File: src/rtl/clock_ratio_monitor.sv
// Measures period and high time of clk_mon in clk_in cycles, tracks lock against an
// expected divide ratio, and raises sticky flags for out-of-tolerance periods and stalls.
module clock_ratio_monitor #(
    parameter int unsigned CNT_WIDTH       = 16,
    parameter int unsigned EXPECTED_PERIOD = 2,
    parameter int unsigned TOLERANCE       = 0,
    parameter int unsigned LOCK_COUNT      = 4,
    parameter int unsigned TIMEOUT         = 64
) (
    input  logic                 clk_in,
    input  logic                 rst,
    input  logic                 enable,
    input  logic                 err_clr,
    input  logic                 clk_mon,
    output logic [CNT_WIDTH-1:0] period,
    output logic [CNT_WIDTH-1:0] high_time,
    output logic                 period_valid,
    output logic                 locked,
    output logic                 error,
    output logic                 timeout
);

    typedef enum logic [1:0] {
        IDLE,
        ACQUIRE,
        TRACK
    } state_t;

    localparam logic [CNT_WIDTH-1:0] ONE       = {{(CNT_WIDTH-1){1'b0}}, 1'b1};
    localparam logic [CNT_WIDTH-1:0] TIMEOUT_C = CNT_WIDTH'(TIMEOUT);
    localparam logic [CNT_WIDTH:0]   EXP_C     = (CNT_WIDTH+1)'(EXPECTED_PERIOD);
    localparam logic [CNT_WIDTH:0]   TOL_C     = (CNT_WIDTH+1)'(TOLERANCE);
    localparam logic [3:0]           LOCK_C    = 4'(LOCK_COUNT);

    state_t                 state_q, state_d;
    logic                   mon_q, mon_d;
    logic [CNT_WIDTH-1:0]   cnt_q, cnt_d;
    logic [CNT_WIDTH-1:0]   hcnt_q, hcnt_d;
    logic [3:0]             match_q, match_d;
    logic [CNT_WIDTH-1:0]   period_q, period_d;
    logic [CNT_WIDTH-1:0]   high_time_q, high_time_d;
    logic                   period_valid_q, period_valid_d;
    logic                   locked_q, locked_d;
    logic                   error_q, error_d;
    logic                   timeout_q, timeout_d;

    logic                   rise;
    logic                   err_set;
    logic                   to_set;
    logic                   in_tol;
    logic [CNT_WIDTH:0]     cnt_ext;
    logic [CNT_WIDTH:0]     dev;
    logic [CNT_WIDTH-1:0]   cnt_inc;
    logic [CNT_WIDTH-1:0]   hcnt_inc;
    logic [3:0]             match_inc;

    always_comb begin
        rise      = clk_mon & ~mon_q;
        cnt_inc   = (&cnt_q) ? cnt_q : cnt_q + ONE;
        hcnt_inc  = (clk_mon && !(&hcnt_q)) ? hcnt_q + ONE : hcnt_q;
        cnt_ext   = {1'b0, cnt_q};
        dev       = (cnt_ext >= EXP_C) ? cnt_ext - EXP_C : EXP_C - cnt_ext;
        in_tol    = (dev <= TOL_C);
        match_inc = (match_q >= LOCK_C) ? LOCK_C : match_q + 4'd1;

        state_d        = state_q;
        mon_d          = clk_mon;
        cnt_d          = cnt_q;
        hcnt_d         = hcnt_q;
        match_d        = match_q;
        period_d       = period_q;
        high_time_d    = high_time_q;
        period_valid_d = 1'b0;
        locked_d       = locked_q;
        err_set        = 1'b0;
        to_set         = 1'b0;

        if (!enable) begin
            state_d  = IDLE;
            cnt_d    = '0;
            hcnt_d   = '0;
            locked_d = 1'b0;
            match_d  = '0;
        end else begin
            case (state_q)
                IDLE: begin
                    cnt_d    = '0;
                    hcnt_d   = '0;
                    locked_d = 1'b0;
                    match_d  = '0;
                    state_d  = ACQUIRE;
                end
                ACQUIRE, TRACK: begin
                    // A rise always beats the timeout check in the same cycle.
                    if (rise) begin
                        cnt_d   = ONE;
                        hcnt_d  = ONE;
                        state_d = TRACK;
                        if (state_q == TRACK) begin
                            period_d       = cnt_q;
                            high_time_d    = hcnt_q;
                            period_valid_d = 1'b1;
                            if (in_tol) begin
                                match_d  = match_inc;
                                locked_d = (match_inc == LOCK_C);
                            end else begin
                                err_set  = 1'b1;
                                locked_d = 1'b0;
                                match_d  = '0;
                            end
                        end
                    end else if (cnt_q == TIMEOUT_C) begin
                        to_set   = 1'b1;
                        locked_d = 1'b0;
                        match_d  = '0;
                        cnt_d    = '0;
                        hcnt_d   = '0;
                        state_d  = ACQUIRE;
                    end else begin
                        cnt_d  = cnt_inc;
                        hcnt_d = hcnt_inc;
                    end
                end
                default: state_d = IDLE;
            endcase
        end

        error_d   = (error_q & ~err_clr) | err_set;
        timeout_d = (timeout_q & ~err_clr) | to_set;
    end

    always_ff @(posedge clk_in) begin
        if (rst) begin
            state_q        <= IDLE;
            mon_q          <= 1'b0;
            cnt_q          <= '0;
            hcnt_q         <= '0;
            match_q        <= '0;
            period_q       <= '0;
            high_time_q    <= '0;
            period_valid_q <= 1'b0;
            locked_q       <= 1'b0;
            error_q        <= 1'b0;
            timeout_q      <= 1'b0;
        end else begin
            state_q        <= state_d;
            mon_q          <= mon_d;
            cnt_q          <= cnt_d;
            hcnt_q         <= hcnt_d;
            match_q        <= match_d;
            period_q       <= period_d;
            high_time_q    <= high_time_d;
            period_valid_q <= period_valid_d;
            locked_q       <= locked_d;
            error_q        <= error_d;
            timeout_q      <= timeout_d;
        end
    end

    assign period       = period_q;
    assign high_time    = high_time_q;
    assign period_valid = period_valid_q;
    assign locked       = locked_q;
    assign error        = error_q;
    assign timeout      = timeout_q;

endmodule

File: config.mk
export PLATFORM = asap7
export DESIGN_NAME = clock_ratio_monitor
export DESIGN_NICKNAME = d
export VERILOG_FILES = /design/src/rtl/clock_ratio_monitor.sv
export SDC_FILE = /design/constraint.sdc
export NUM_CORES = 1
export LEC_CHECK = 0
export CAP_MARGIN = 25
export CORE_ASPECT_RATIO = 0.5
export CORE_UTILIZATION = 50
export CORNER = BC
export CTS_BUF_LIST = BUFx4_ASAP7_75t_R BUFx8_ASAP7_75t_R
export DETAILED_ROUTE_END_ITERATION = 10
export DONT_BUFFER_PORTS = 1
export HOLD_SLACK_MARGIN = 3.0
export PLACE_DENSITY = 0.68
export SLEW_MARGIN = 10
export SYNTH_ARGS = -nofsm -noshare
export SYNTH_HDL_FRONTEND = slang
export SYNTH_SLANG_ARGS = --single-unit
File: constraint.sdc
# times in ps, capacitances in fF
create_clock -name clk_in -period 280 [get_ports clk_in]
set_input_delay 14 -clock clk_in [delete_from_list [all_inputs] [get_ports clk_in]]
set_output_delay 14 -clock clk_in [all_outputs]
set_load 1 [all_outputs]
# [Word level (Yosys, flattened, before mapping)]
# Index checks and enable logic that the tools add are counted.
[totals] word_cells=83 inputBits=5 out_inout_bits=36 ff_bits=75
[classes] eq_ne=8 order_cmp=3 n_mux=33 addsub=5 n_reduce_logical=13 bitwise_logic=10
[op_table] cell="$mux W16" count=6
[op_table] cell="$pmux W16 S2" count=2
[op_table] cell="$add A16 B1 Y16 const B" count=2
[op_table] cell="$reduce_and A16 Y1" count=2
[op_table] cell="$mux W4" count=5
[op_table] cell="$le A17 B1 Y1 const B" count=1
[op_table] cell="$mux W17" count=1
[op_table] cell="$sub A16 B2 Y17 const B" count=1
[op_table] cell="$sub A2 B16 Y17 const A" count=1
[op_table] cell="$eq A16 B7 Y1 const B" count=1
[op_table] cell="$ge A16 B2 Y1 const B" count=1
[op_table] cell="$mux W1" count=14
[op_table] cell="$ne A4 B4 Y1 const B" count=2
[op_table] cell="$pmux W4 S2" count=1
[op_table] cell="$ne A3 B3 Y1 const B" count=2
[op_table] cell="$not A1 Y1" count=5
[op_table] cell="$add A4 B1 Y4 const B" count=1
[op_table] cell="$eq A4 B3 Y1 const B" count=1
[op_table] cell="$ge A4 B3 Y1 const B" count=1
[op_table] cell="$mux W2" count=2
[op_table] cell="$pmux W2 S2" count=1
[op_table] cell="$reduce_and A2 Y1" count=2
[op_table] cell="$reduce_and A4 Y1" count=1
[op_table] cell="$reduce_or A2 Y1" count=2
[op_table] cell="11 further kinds" count=14

# [Depth between registers and ports, before layout]
# Gate-level depths: netlist (run 1).
[depth] word_depth=9 depth_mapped=9 depth_no_buf=6

# [Worst setup path after synthesis (run 1)]
# Ideal clock, no wire load.
[synth_timing] path_kind="reg2reg" from="reg hcnt_q[4]" to="reg hcnt_q[14]" required_ps=264.9 path_stages_with_launch=9 arrival_time_ps=239.2 slack_ps=25.8 period_less_slack_ps=254.2 path_buffers=2 setup_ps=15.1 path_cell_list="DFFHQNx1 > OR5x1 > OR4x1 > OA211x2 > BUFx2 > AOI21x1 > BUFx3 > OA21x2 > OA21x2"
[synth_between] elab_chain_len=5 elab_cells_between_ends=10 cone_classes="add/sub (1); eq/ne (1); mux (4); reduce/logical (4)"
[synth_rtl] item="from (decl)" line_no="38" text="logic [CNT_WIDTH-1:0] hcnt_q, hcnt_d;"
[synth_rtl] item="from (signal assigned)" line_no="149" text="hcnt_q <= hcnt_d;"
[synth_rtl] item="$add A16 B1 Y16 / $reduce_and A16 Y1 (equally long branches)" line_no="60" text="hcnt_inc = (clk_mon && !(&hcnt_q)) ? hcnt_q + ONE : hcnt_q;"
[synth_rtl] item="$mux W16 / $logic_not A1 Y1 (equally long branches)" line_no="60"
[synth_rtl] item="$mux W16 / $logic_and A1 B1 Y1 (equally long branches)" line_no="112, 60"
[synth_rtl] item="$mux W16 / $ne A4 B4 Y1 (equally long branches)"
[synth_rtl] item="$pmux W16 S2 / $reduce_and A2 Y1 (equally long branches)"
# Parallel ways exist; a longest one is shown, timed or not. The select of a mux whose other input is x is not followed.
# A chain may end at the register's enable or synchronous reset.

# [Worst setup path in the final report (run 1)]
[layout_timing] from="reg hcnt_q[7]" to="reg hcnt_q[12]"
# Same word-level chain as after synthesis.

==> impl_metrics.json, run 1 <==
{
  "outcome": "finished clean",
  "clk_pin_slew_ps": 17,
  "diodes": 0,
  "vias_per_cell": 7.46,
  "crit_path_frequent_cell": "OA211x2",
  "syn_area_um2": 51.1,
  "p_int_uw": 531,
  "cap_violations": 0,
  "synthTopCellsByCount": "73 x DFFHQNx1, 56 x INVx1, 44 x OA211x2",
  "grt_overflow": 0,
  "startpoint_type": "register",
  "wl_m3_um": 440,
  "synth.top_cell.area_share_pct": 41.7,
  "yosysSeqAreaShare_pct": 41.7,
  "synth-main-ff-cell": "DFFHQNx1",
  "avgSynthCellArea_um2": 0.130,
  "wl_m2_um": 369,
  "cts-htree-levels": 3,
  "ff2ff_setup_slack_ps": 19,
  "ir_worst_vdd_v": 0.00293,
  "final_nets": 419,
  "die_x_um": 16.3,
  "routabilityCongestion": 0.541,
  "grt_pass1_wl_um": 1500,
  "synth-async-reset-ratio_pct": 0,
  "worst_slew_pin_slew_ps": 88.3,
  "place.port_buffers": 0,
  "root_buffer": "BUFx4",
  "m4_length_um": 75,
  "cts_tree": "done",
  "synth-seq-cells": 73,
  "post-synth-top-count-cell": "DFFHQNx1",
  "worstSetupPathType": "register to register",
  "hpwlAfterDp_um": 675,
  "grt_max_degree": 25,
  "n_fill_cell": 519,
  "p_switching_uw": 168,
  "first_iter_violations": 85,
  "first_pass_iters": 2,
  "cts_buffers": 9,
  "rsz0062_at_grt": "false",
  "via_count": 3516,
  "initial_utilization_pct": 51.0,
  "rows": 26,
  "period_share_pct": 93.1,
  "power.leakage_uw": 0.0386,
  "p_sw_share_pct": 24.1,
  "final.setup_skew_ps": 3.04,
  "crit_arrival_ps": 300,
  "relSlewSlack_pct": 72.4,
  "cts.path.max_buffers": 2,
  "fmax_ghz": 3.84,
  "grt_usage_pct": 7.69,
  "syn_nets": 397,
  "hold_path_class": "input pin to register",
  "ant_nets": 0,
  "wirelength_um": 914,
  "drive_gt1_share_pct": 36.0,
  "grt_pass1_vias": 3215,
  "slew_viol_final": 0,
  "clk_latency_ps": 47,
  "worst_path_largest_cell_delay_ps": 45,
  "endpoint_kind": "register",
  "post-route-drc-count": 0,
  "crit_fanout": 14,
  "crit_slowest_cell": "DFFHQNx1",
  "p_seq_share_pct": 56.6,
  "fin_setup_tns_ps": 0,
  "ios": 41,
  "ys_types": 38,
  "p_per_area_nw_per_um2": 12800,
  "layout_min_cycle_time_ps": 261,
  "syn2layout_area_growth_pct": 7.17,
  "finalHoldViolCount": 0,
  "postSynthCellCount": 392,
  "setup_viol": 0,
  "yosysWarningCount": 1,
  "die_h_um": 9.15,
  "routedWlPerCell_um": 1.94,
  "crit_chain": "OR5x1 -> OR4x1 -> OA211x2 -> AOI21x1 -> OR3x1 -> OA211x2",
  "synth_area_leaders": "DFFHQNx1 42%, OA211x2 10%, NAND2x1 6.2%",
  "critPathRequiredTime_ps": 320,
  "cts.repair.resized": 0,
  "pwr-share-clk_pct": 38.8,
  "synth.largest_area_cell": "DFFHQNx1",
  "dieArea_um2": 149,
  "core_um2": 100,
  "pwr-share-comb_pct": 4.6,
  "clock_sinks": 73,
  "fin_total_pwr_uw": 699
}
sequential cells by signal, indices dropped and copies added (netlist names), 2 cells and up:
| name | cells |
|---|---|
| cnt_q | 16 |
| hcnt_q | 16 |
| high_time | 16 |
| period | 16 |
| match_q | 2 |
| state_q | 2 |
power by group through the flow:
stage | clock, uW | sequential (uW) | combinational, uW
after floorplan | 0 | 410 | 27.6
after global placement | 0 | 411 | 27.9
after detailed placement | 0 | 411 | 28.4
after CTS | 273 | 396 | 31.6
after global routing | 287 | 395 | 33.1
final | 271 | 396 | 31.9
per-stage QoR:
stage	cells	instance area (um2)	util [%]	hold WS, ps	setup slack (ps)
floorplan	392	51.1	-	17.0	25.8
global placement	444	52.2	52.2	17.4	22.1
detailed placement	444	52.2	52.2	17.6	18.1
CTS	471	54.7	54.7	5.29	20.8
global route	471	54.7	54.7	5.43	14.2
finish	471	54.7	54.7	7.58	19.4
layout make-up:
| type | instances | area, um2 | area share [%] |
|---|---|---|---|
| Inverter | 56 | 2.45 | 4.48 |
| Sequential cell | 73 | 21.3 | 38.9 |
| Clock buffer | 12 | 1.37 | 2.50 |
| Multi-Input combinational cell | 237 | 24.6 | 45.0 |
| Tap cell | 52 | 1.52 | 2.77 |
| Timing Repair Buffer | 37 | 3.13 | 5.73 |
| Clock inverter | 4 | 0.321 | 0.586 |
worst max-delay path: cells and delay by family (launching register included):
| kind | cells | cell delay, ps |
|---|---|---|
| AO/OA/AOI/OAI | 3 | 99 |
| AND/OR/NAND/NOR | 3 | 106 |
| flip-flops | 1 | 45 |
repair_timing:
| action | in CTS | in global routing |
|---|---|---|
| setup endpoints to repair | 0 | 0 |
| setup buffers | 0 | 0 |
| endpoints found under the hold margin | 18 | 0 |
| hold buffers | 11 | 0 |
worst paths after layout:
check | from | to | depth (start not counted)
worst max-delay path | hcnt_q[7] | hcnt_q[12] | 6
worst min-delay path | clk_mon | mon_q | 4
worst max register to register | hcnt_q[7] | hcnt_q[12] | 6
worst min register to register | hcnt_q[13] | hcnt_q[13] | 1
placed cells by master, fill, tap and decap left out, types with 2 or more instances in the layout:
master,count
OR2x2,8
XNOR2x2,2
NOR3x1,2
NOR2x1,8
AND2x2,17
OR3x1,13
BUFx3,25
OA211x2,44
OR4x1,8
AND3x1,15
BUFx2,11
DFFHQNx1,73
BUFx8,2
OR3x2,2
AND4x1,7
OAI22x1,2
AOI21x1,11
INVx3,3
AO21x1,9
AND5x1,5
OA21x2,14
NAND2x1,36
INVx1,56
OAI21x1,17
BUFx4,10
OR4x2,3
AOI211x1,3
layer usage:
metal	track usage (%)	part of all wire, %	vias up
M7	0	0	-
M6	0	0	0
M5	2.16	3.2	0
M4	3.50	8.2	37
M3	15.0	48	166
M2	16.8	40	1922
M1	-	-	1391
cells by family after synthesis:
family,after synthesis,share of synthesized area (%)
simple gates,130,23.9
xor+xnor,3,0.942
compound gates,104,23.4
buf+inv,82,10.1
flops,73,41.7
(Power assumes the default switching activity.)
==> run 2: changes to the inputs <==
CORE_UTILIZATION = 35   (was 50)
PLACE_DENSITY = 0.53   (was 0.68)
==> run 2 against run 1 <==
  * Global-route usage fell by 1.4 points
  * Critical path depth did not move
  * First-iteration DRC count fell by 48%
  * Non-clock buffer count rose by 3
  * Count of clock-buffer cells in the layout fell by 1
  * Largest power group unchanged
  * Flip-flop and latch count did not move
  * Register-to-register slack barely moved
  * Total power fell by 4.0%
  * Setup slack barely moved
==> impl_metrics.json, run 2 (synthesis gave the netlist of run 1 again) <==
{
  "vias_per_cell": 7.14,
  "cts_setup_buffers": 0,
  "period_share_pct": 93.1,
  "first_pass_iters": 2,
  "r2r_end": "hcnt_q[12]",
  "routabilityCongestion": 0.533,
  "final.setup_skew_ps": 2.60,
  "ios": 41,
  "first_iter_violations": 44,
  "hold_path_class": "input pin to register",
  "grt_pass1_vias": 3307,
  "final_nets": 422,
  "crit_fanout": 14,
  "timing.rr.start": "hcnt_q[7]",
  "initial_utilization_pct": 35.9,
  "slew_viol_final": 0,
  "outcome": "finished clean",
  "ir_worst_vdd_v": 0.00269,
  "startpoint_type": "register",
  "finalHoldViolCount": 0,
  "use_m3_pct": 12.3,
  "rows": 31,
  "clk_latency_ps": 47,
  "ff2ff_setup_slack_ps": 19,
  "cts.path.max_buffers": 2,
  "die_h_um": 10.5,
  "hold_end": "cnt_q[0]",
  "cts_hold_buf": 12,
  "grt_pass1_wl_um": 1600,
  "grt_max_degree": 35,
  "relSlewSlack_pct": 72.4,
  "grt_use_m2_pct": 14.0,
  "final_common_cell": "DFFHQNx1",
  "cts.repair.resized": 0,
  "r2r_cells": 6,
  "ant_nets": 0,
  "holdWs_ps": 9.04,
  "rsz0062_at_grt": "false",
  "post-route-drc-count": 0,
  "endpoint_kind": "register",
  "cts-htree-levels": 3,
  "power.leakage_uw": 0.0387,
  "crit_path_frequent_cell": "OA211x2",
  "die_x_um": 19.1,
  "cts_buffers": 9,
  "worst_slew_pin_slew_ps": 88.4,
  "crit_chain": "OR5x1 -> OR4x1 -> OA211x2 -> AOI21x1 -> OR3x1 -> OA211x2",
  "hp-start": "enable",
  "place.port_buffers": 0,
  "syn2layout_area_growth_pct": 7.71,
  "drive_gt1_share_pct": 36.3,
  "grt_overflow": 0,
  "clk_pin_slew_ps": 17,
  "via_count": 3450,
  "wirelength_um": 996,
  "crit_slowest_cell": "OR5x1",
  "root_buffer": "BUFx4",
  "clock_sinks": 73,
  "min_path_cells": 4,
  "crit_arrival_ps": 300,
  "fin_total_pwr_uw": 671,
  "critPathRequiredTime_ps": 319,
  "n_fill_cell": 705,
  "pre_cts_ws_ps": 18.0,
  "final_util_pct": 38.6,
  "setup_viol": 0,
  "cap_violations": 0,
  "grt_usage_pct": 6.27,
  "fmax_ghz": 3.84,
  "diodes": 0,
  "worst_path_largest_cell_delay_ps": 45,
  "dieArea_um2": 201,
  "cts_tree": "done",
  "core_um2": 142,
  "routedWlPerCell_um": 2.06,
  "fin_setup_tns_ps": 0,
  "p_per_area_nw_per_um2": 12200,
  "layout_setup_ws_ps": 19.4,
  "worstSetupPathType": "register to register",
  "grt_busiest_layer": "M2",
  "use_m4_pct": 2.70,
  "startpoint": "hcnt_q[7]",
  "layout_min_cycle_time_ps": 261,
  "hpwlAfterDp_um": 731,
  "mostFrequentLayoutCells": "73 x DFFHQNx1, 56 x INVx1, 44 x OA211x2"
}
run 2: cell types whose count changed in the layout (fill, tap and decap cells not counted), sizes merged:
| cell | delta |
|---|---|
| BUF | +2 |
run 2: area by class of cell:
class                   instances  area [um2]  share of cell area [%]
clock buffers                  11        1.20                    2.17
inverters                      56        2.45                    4.45
multi-input cells             237        24.6                    44.8
clock inverters                 4       0.233                   0.424
repair buffers                 40        3.38                    6.15
flip-flops and latches         73        21.3                    38.7
well taps                      62        1.81                    3.29
run 2: how the worst max path moves through the flow:
stage                      end  slack, ps  cells after the start
floorplan           hcnt_q[14]         26                      8
global placement    hcnt_q[12]         22                      6
detailed placement  hcnt_q[12]         18                      6
CTS                 hcnt_q[12]         21                      6
global route        hcnt_q[12]         14                      6
finish              hcnt_q[12]         19                      6
run 2: critical path: cells and delay by family, from the launching register on:
family	cells	cell delay, ps
AOI/OAI and AO/OA	3	98
and+or+nand+nor	3	107
DFF	1	44
run 2: metal layers:
| metal | wire [um] | vias to the layer above | share of wire, % |
|---|---|---|---|
| M6 | 0 | 0 | 0 |
| M4 | 72 | 35 | 7.2 |
| M7 | 0 | - | 0 |
| M1 | - | 1396 | - |
| M5 | 29 | 0 | 2.9 |
| M2 | 426 | 1892 | 43 |
| M3 | 467 | 127 | 47 |
run 2: power by group:
part           switching [uW]  internal, uW  total, uW
Combinational            20.4          12.0       32.5
Sequential               1.86           394        396
Clock                     137           106        242
Total                     159           512        671
run 2: stage by stage:
stage	std cells	instance area, um2
floorplan	392	51.1
global placement	456	52.7
detailed placement	456	52.7
CTS	483	55.0
global route	483	55.0
finish	483	55.0
